`src/rtl/pipe_hazard_ctrl.sv`:
```
// Pipeline hazard/redirect controller: RAW stall, AGEX bubble, branch redirect and flush.
// Optional HAZCTRL_PERF_EN macro adds saturating stall/flush performance counters.
module pipe_hazard_ctrl #(
    parameter int DBITS        = 32,
    parameter int FLUSH_CYCLES = 1
) (
    input  logic             clk,
    input  logic             reset,
    input  logic             de_valid,
    input  logic [4:0]       de_rs1,
    input  logic [4:0]       de_rs2,
    input  logic             de_use_rs1,
    input  logic             de_use_rs2,
    input  logic             agex_valid,
    input  logic             agex_wr_reg,
    input  logic [4:0]       agex_rd,
    input  logic             mem_wr_reg,
    input  logic [4:0]       mem_rd,
    input  logic             wb_wr_reg,
    input  logic [4:0]       wb_rd,
    input  logic             agex_is_branch,
    input  logic             agex_br_taken,
    input  logic [DBITS-1:0] agex_br_target,
    output logic             stall_fe,
    output logic             stall_de,
    output logic             bubble_agex,
    output logic             flush_fe,
    output logic             flush_de,
    output logic             redirect_valid,
    output logic [DBITS-1:0] redirect_pc,
    output logic [1:0]       ctrl_state,
    output logic [15:0]      perf_stalls,
    output logic [15:0]      perf_flushes
);

    typedef enum logic [1:0] {
        RUN      = 2'd0,
        REDIRECT = 2'd1,
        FLUSH    = 2'd2
    } state_t;

    localparam logic [2:0] FLUSH_LOAD =
        (FLUSH_CYCLES > 0) ? 3'(FLUSH_CYCLES - 1) : 3'd0;

    state_t     state;
    logic [2:0] flush_cnt;
    logic       in_run;
    logic       take_br;
    logic       hz_rs1;
    logic       hz_rs2;
    logic       raw_hz;

    assign in_run = (state == RUN);

    // Destination rd==0 never matches; agex only counts when its slot is live.
    assign hz_rs1 = de_use_rs1 && (de_rs1 != 5'd0) && (
        (agex_valid && agex_wr_reg && (agex_rd == de_rs1)) ||
        (mem_wr_reg && (mem_rd == de_rs1)) ||
        (wb_wr_reg && (wb_rd == de_rs1)));
    assign hz_rs2 = de_use_rs2 && (de_rs2 != 5'd0) && (
        (agex_valid && agex_wr_reg && (agex_rd == de_rs2)) ||
        (mem_wr_reg && (mem_rd == de_rs2)) ||
        (wb_wr_reg && (wb_rd == de_rs2)));
    assign raw_hz = de_valid && (hz_rs1 || hz_rs2);

    assign take_br = in_run && agex_valid && agex_is_branch && agex_br_taken;

    // A taken branch beats the stall: the stalled DE op is younger and gets flushed.
    assign stall_de       = raw_hz && in_run && !take_br;
    assign stall_fe       = stall_de;
    assign flush_de       = (state == REDIRECT) || (state == FLUSH);
    assign flush_fe       = flush_de;
    assign bubble_agex    = stall_de || flush_de;
    assign redirect_valid = (state == REDIRECT);
    assign ctrl_state     = state;

    always_ff @(posedge clk or posedge reset) begin
        if (reset) begin
            state       <= RUN;
            redirect_pc <= '0;
            flush_cnt   <= 3'd0;
        end else begin
            unique case (state)
                RUN: begin
                    if (take_br) begin
                        state       <= REDIRECT;
                        redirect_pc <= agex_br_target;
                    end
                end
                REDIRECT: begin
                    flush_cnt <= FLUSH_LOAD;
                    state     <= (FLUSH_CYCLES > 0) ? FLUSH : RUN;
                end
                FLUSH: begin
                    if (flush_cnt == 3'd0) begin
                        state <= RUN;
                    end else begin
                        flush_cnt <= flush_cnt - 3'd1;
                    end
                end
                default: state <= RUN;
            endcase
        end
    end

`ifdef HAZCTRL_PERF_EN
    always_ff @(posedge clk or posedge reset) begin
        if (reset) begin
            perf_stalls  <= 16'd0;
            perf_flushes <= 16'd0;
        end else begin
            if (stall_de && (perf_stalls != 16'hFFFF)) begin
                perf_stalls <= perf_stalls + 16'd1;
            end
            if (take_br && (perf_flushes != 16'hFFFF)) begin
                perf_flushes <= perf_flushes + 16'd1;
            end
        end
    end
`else
    assign perf_stalls  = 16'd0;
    assign perf_flushes = 16'd0;
`endif

endmodule

```
`config.mk`:
```
export PLATFORM = ihp-sg13g2
export DESIGN_NAME = pipe_hazard_ctrl
export DESIGN_NICKNAME = d
export VERILOG_FILES = /design/src/rtl/pipe_hazard_ctrl.sv
export SDC_FILE = /design/constraint.sdc
export NUM_CORES = 1
export LEC_CHECK = 0
export BUFFER_PORTS_ARGS = -buffer_cell sg13g2_buf_2
export CAP_MARGIN = 5
export CORE_AREA = 24 24 97 154
export DETAILED_ROUTE_END_ITERATION = 12
export DIE_AREA = 0 0 121 178
export MAX_ROUTING_LAYER = Metal4
export PLACE_DENSITY = 0.76
export SLEW_MARGIN = 20
export SYNTH_ARGS = -nofsm -noshare
export SYNTH_HDL_FRONTEND = slang
export SYNTH_SLANG_ARGS = --single-unit
```
`constraint.sdc`:
```
create_clock -name clk -period 1 [get_ports clk]
set_input_delay 0.15 -clock clk [delete_from_list [all_inputs] [get_ports clk]]
set_output_delay 0.15 -clock clk [all_outputs]
set_load 0.02 [all_outputs]
```
==> Flow_metrics.wiki <==
{| class="wikitable"
! Metric !! Value
|-
| Biggest fanout along the worst timing path || 3
|-
| Pins Over Slew Limit || 0
|-
| Biggest area consumer among synthesized cells || dfrbpq_1
|-
| Worst clock skew || 0.00576 ns
|-
| Internal Dissipation || 3.19 mW
|-
| Global-route usage over all layers || 0.0909
|-
| Final WL || 10700 um
|-
| Clock tree from TritonCTS || done
|-
| Floorplan die width || 121 um
|-
| Post-layout worst setup margin || -0.190 ns
|-
| Drt drc || 0
|-
| Top-Level Pins || between 100 and 150
|-
| Transition time at the pin with the least slew margin || approximately 0.23 ns
|-
| Detailed Place HPWL || 8940 um
|-
| DIE HEIGHT || about 180 um
|-
| Endpoint required time on the critical path || 0.85 ns
|-
| Status || finished, violations left
|-
| Worst Hold Depth || 2
|-
| Final critical delay including setup and external delays || between 1 and 1.5 ns
|-
| Sink Count || 37
|-
| Kind of capture point of the worst setup path || output pin
|-
| Area of the die || around 22000 um2
|-
| Number of antenna repair diodes || 0
|-
| Total setup violations reported at the end of the flow || 3
|-
| Relative slew slack || 0.909
|-
| Type of the worst setup path || input port to output pin
|-
| Lkg Pwr || 282 nW
|-
| Hold Worst Slack || 0.116 ns
|-
| Cell count after placement || approximately 310
|-
| Clk slew on worst S/H paths || about 0.040 ns
|-
| Average instance area after synthesis || 19.5 um2
|-
| Part of the cycle the worst path needs || 1.19
|-
| Maximum clock frequency || between 800 and 900 MHz
|-
| Port bufs || 107
|-
| Total via count in the routed design || 1681
|-
| Number of buffers added to fix hold violations after cts || 0
|-
| Count of maximum capacitance violations || 0
|-
| Final standard cell count with taps included and fillers excluded || 336
|-
| Proportion of total power due to net switching || 0.222
|-
| Number of global-route vias before repair || around 1800
|-
| CTS Buf Count || 9
|-
| Clock root buffer || buf_4
|-
| Wire length on Metal4 || a little over 300 um
|-
| Path depth of the worst reg2reg path || 5
|-
| Sort of element at the start of the critical path || input port
|-
| Area of the mapped netlist || 3610 um2
|-
| Clock network latency to the later pin of the worst-skew pair || around 0.22 ns
|-
| Fraction of final layout cells with drive strength greater than 1 || 0.440
|-
| Fin. Hold Viols || 0
|-
| Flop2flop setup slack || around 0.050 ns
|-
| Part of the total power dissipated in the clock network || 0.161
|-
| Wire length on Metal2 || 5850 um
|-
| Cells after Synth || 185
|-
| First-pass GRT wire length || between 10000 and 15000 um
|-
| Tap Count || 0
|-
| Drt first-iter violations || between 60 and 70
|-
| Mean number of vias per cell || between 5 and 6
|-
| Maximum root-to-sink buffer count || 2
|-
| Fraction of synthesized cell area taken by the top area cell type || 0.502
|-
| Switching power || slightly above 0.9 mW
|-
| Number of flip-flops and latches in the synthesized netlist || 37
|-
| Router iterations before antenna repair || 4
|-
| Maximum number of pins on one net before global-route repair || 9
|-
| P&R area growth vs syn || 47.8%
|-
| Max H-tree Level || 3
|-
| Relative contribution of combinational cells to total power || 0.244
|-
| Metal3 routed WL || approximately 4500 um
|-
| Wire per inst || about 32 um
|-
| Total grt overflow || 0
|-
| Sequential-to-total area share from yosys stat || 0.502
|-
| Initial cell density of the core || 0.397
|-
| Arrival time of the worst setup path || between 1 and 1.5 ns
|-
| Weighted congestion at the end of routability-driven global placement || ~0.7
|-
| Power density cells || 768 nW/um2
|-
| Cells taking the most area after synthesis || dfrbpq_1 (50%), mux2_1 (15%), xor2_1 (10%), buf_1 (6.8%), buf_8 (2.0%)
|-
| Core region area || between 9000 and 10000 um2
|-
| Post-Route Setup TNS || -0.534 ns
|-
| Initial antenna violation count || 0
|-
| Count of cell types in the netlist || 24
|-
| Yosys synthesis warning count || 1
|-
| Unrepaired setup endpoints after global routing || true
|-
| Worst Hold Class || input port to register
|-
| Portion of total power attributed to sequential cells || 0.595
|-
| Violated checks || negative setup slack
|-
| Maximum VDD drop || approximately 5.9 mV
|-
| Remaining antenna violation count after routing || 0
|-
| Final Net Count || approximately 400
|-
| Max-fanout violation count || 0
|-
| Cell row count || 33
|}
layout by cell type (no fill, tap or decap), types with 2 or more instances in the layout:
cell / netlist / layout
and2_1: 2 / 2
buf_16: 0 / 2
nor2_1: 6 / 3
nand2b_1: 2 / 2
nor4_2: 0 / 3
o21ai_1: 6 / 6
nor2b_1: 3 / 2
tielo: 1 / 32
buf_2: 0 / 102
a21oi_2: 0 / 2
or2_1: 3 / 3
dfrbpq_2: 0 / 2
mux2_1: 29 / 29
nor2_2: 0 / 3
mux2_2: 3 / 3
dfrbpq_1: 37 / 35
nor4_1: 6 / 3
nand2_1: 2 / 2
buf_4: 0 / 9
buf_1: 34 / 23
nand3_1: 4 / 4
buf_8: 3 / 18
inv_2: 0 / 2
xor2_1: 26 / 26
inv_1: 3 / 4
xnor2_1: 4 / 4
or4_1: 2 / 2
a22oi_1: 3 / 3
final cells by class:
| class | instances | area (um2) |
|---|---|---|
| fillers | 463 | 3760 |
| flip-flops and latches | 37 | 1820 |
| repair buffers | 145 | 1610 |
| multi-input cells | 107 | 1520 |
| tie cells | 32 | 232 |
| clock buffers | 9 | 131 |
| inverters | 3 | 20.0 |
| clock inverters | 3 | 16.3 |
worst paths after layout:
check	endpoint	startpoint
min in group asynchronous	flush_cnt[0]$_DFFE_PP0P_	reset
setup reg to reg	redirect_pc[1]$_DFFE_PP0P_	ctrl_state[1]$_DFFE_PP0P_
setup / recovery	stall_de	de_rs1[3]
max in group asynchronous	ctrl_state[1]$_DFFE_PP0P_	reset
hold reg to reg	flush_cnt[2]$_DFFE_PP0P_	flush_cnt[2]$_DFFE_PP0P_
hold / removal	redirect_pc[4]$_DFFE_PP0P_	agex_br_target[4]
registers in the layout, indices dropped and copies added (netlist names):
register	cells
redirect_pc	32
ctrl_state	2
flush_cnt	3
per-stage QoR:
step                instance area, um2   util  setup WS, ns  power, mW
floorplan                         3850      -        0.0124       2.96
global placement                  4790  0.527        -0.143       3.38
detailed placement                4790  0.527        -0.178       3.39
CTS                               5260  0.578        -0.147       4.11
global route                      5340  0.587        -0.218       4.28
finish                            5340  0.587        -0.190       4.10
cells in the mapped netlist, drive strengths merged:
library cell,instances
buf,37
dfrbpq,37
mux2,32
xor2,26
nor2,6
nor4,6
o21ai,6
nand3,4
xnor2,4
a21oi,3
a22oi,3
inv,3
nor2b,3
or2,3
and2,2
nand2,2
nand2b,2
or4,2
a21o,1
nor3,1
or3,1
tielo,1
routing by layer:
layer	global-route usage	part of all wire	up-vias
Metal3	0.0988	0.42	36
Metal2	0.169	0.55	747
Metal5	-	0	-
Metal1	-	-	898
Metal4	0.00240	0.029	0
kinds of logic (layout without fill, tap and decap cells):
logic type / after synthesis / count (layout) / synth area share
compound gates: 13 / 13 / 0.0351
buf+inv: 40 / 160 / 0.0925
simple gates: 32 / 32 / 0.0854
other cells: 1 / 32 / 0.00201
mux: 32 / 32 / 0.162
flops: 37 / 37 / 0.502
xor+xnor: 30 / 30 / 0.121
power groups by stage:
stage	Combinational, mW	Sequential, mW	Clock, mW
after floorplan	0.349	2.61	0
after global placement	0.917	2.46	0
after detailed placement	0.934	2.46	0
after CTS	0.984	2.45	0.683
after global routing	1.07	2.47	0.740
final	1.00	2.44	0.660
worst max-delay path, cell delays in order:
cell and delay (ns):
buf_8 0.06, buf_8 0.07, xor2_1 0.10, nor4_2 0.15
nand3_1 0.15, a21oi_2 0.11, or2_1 0.13, buf_8 0.10
repair_timing:
item                                    4_1_cts  5_1_grt
setup buffers                                 9        2
resized for setup                            23        6
pin swaps                                    15        7
endpoints found under the setup margin        5        7
Power figures use the tool's default switching activity.
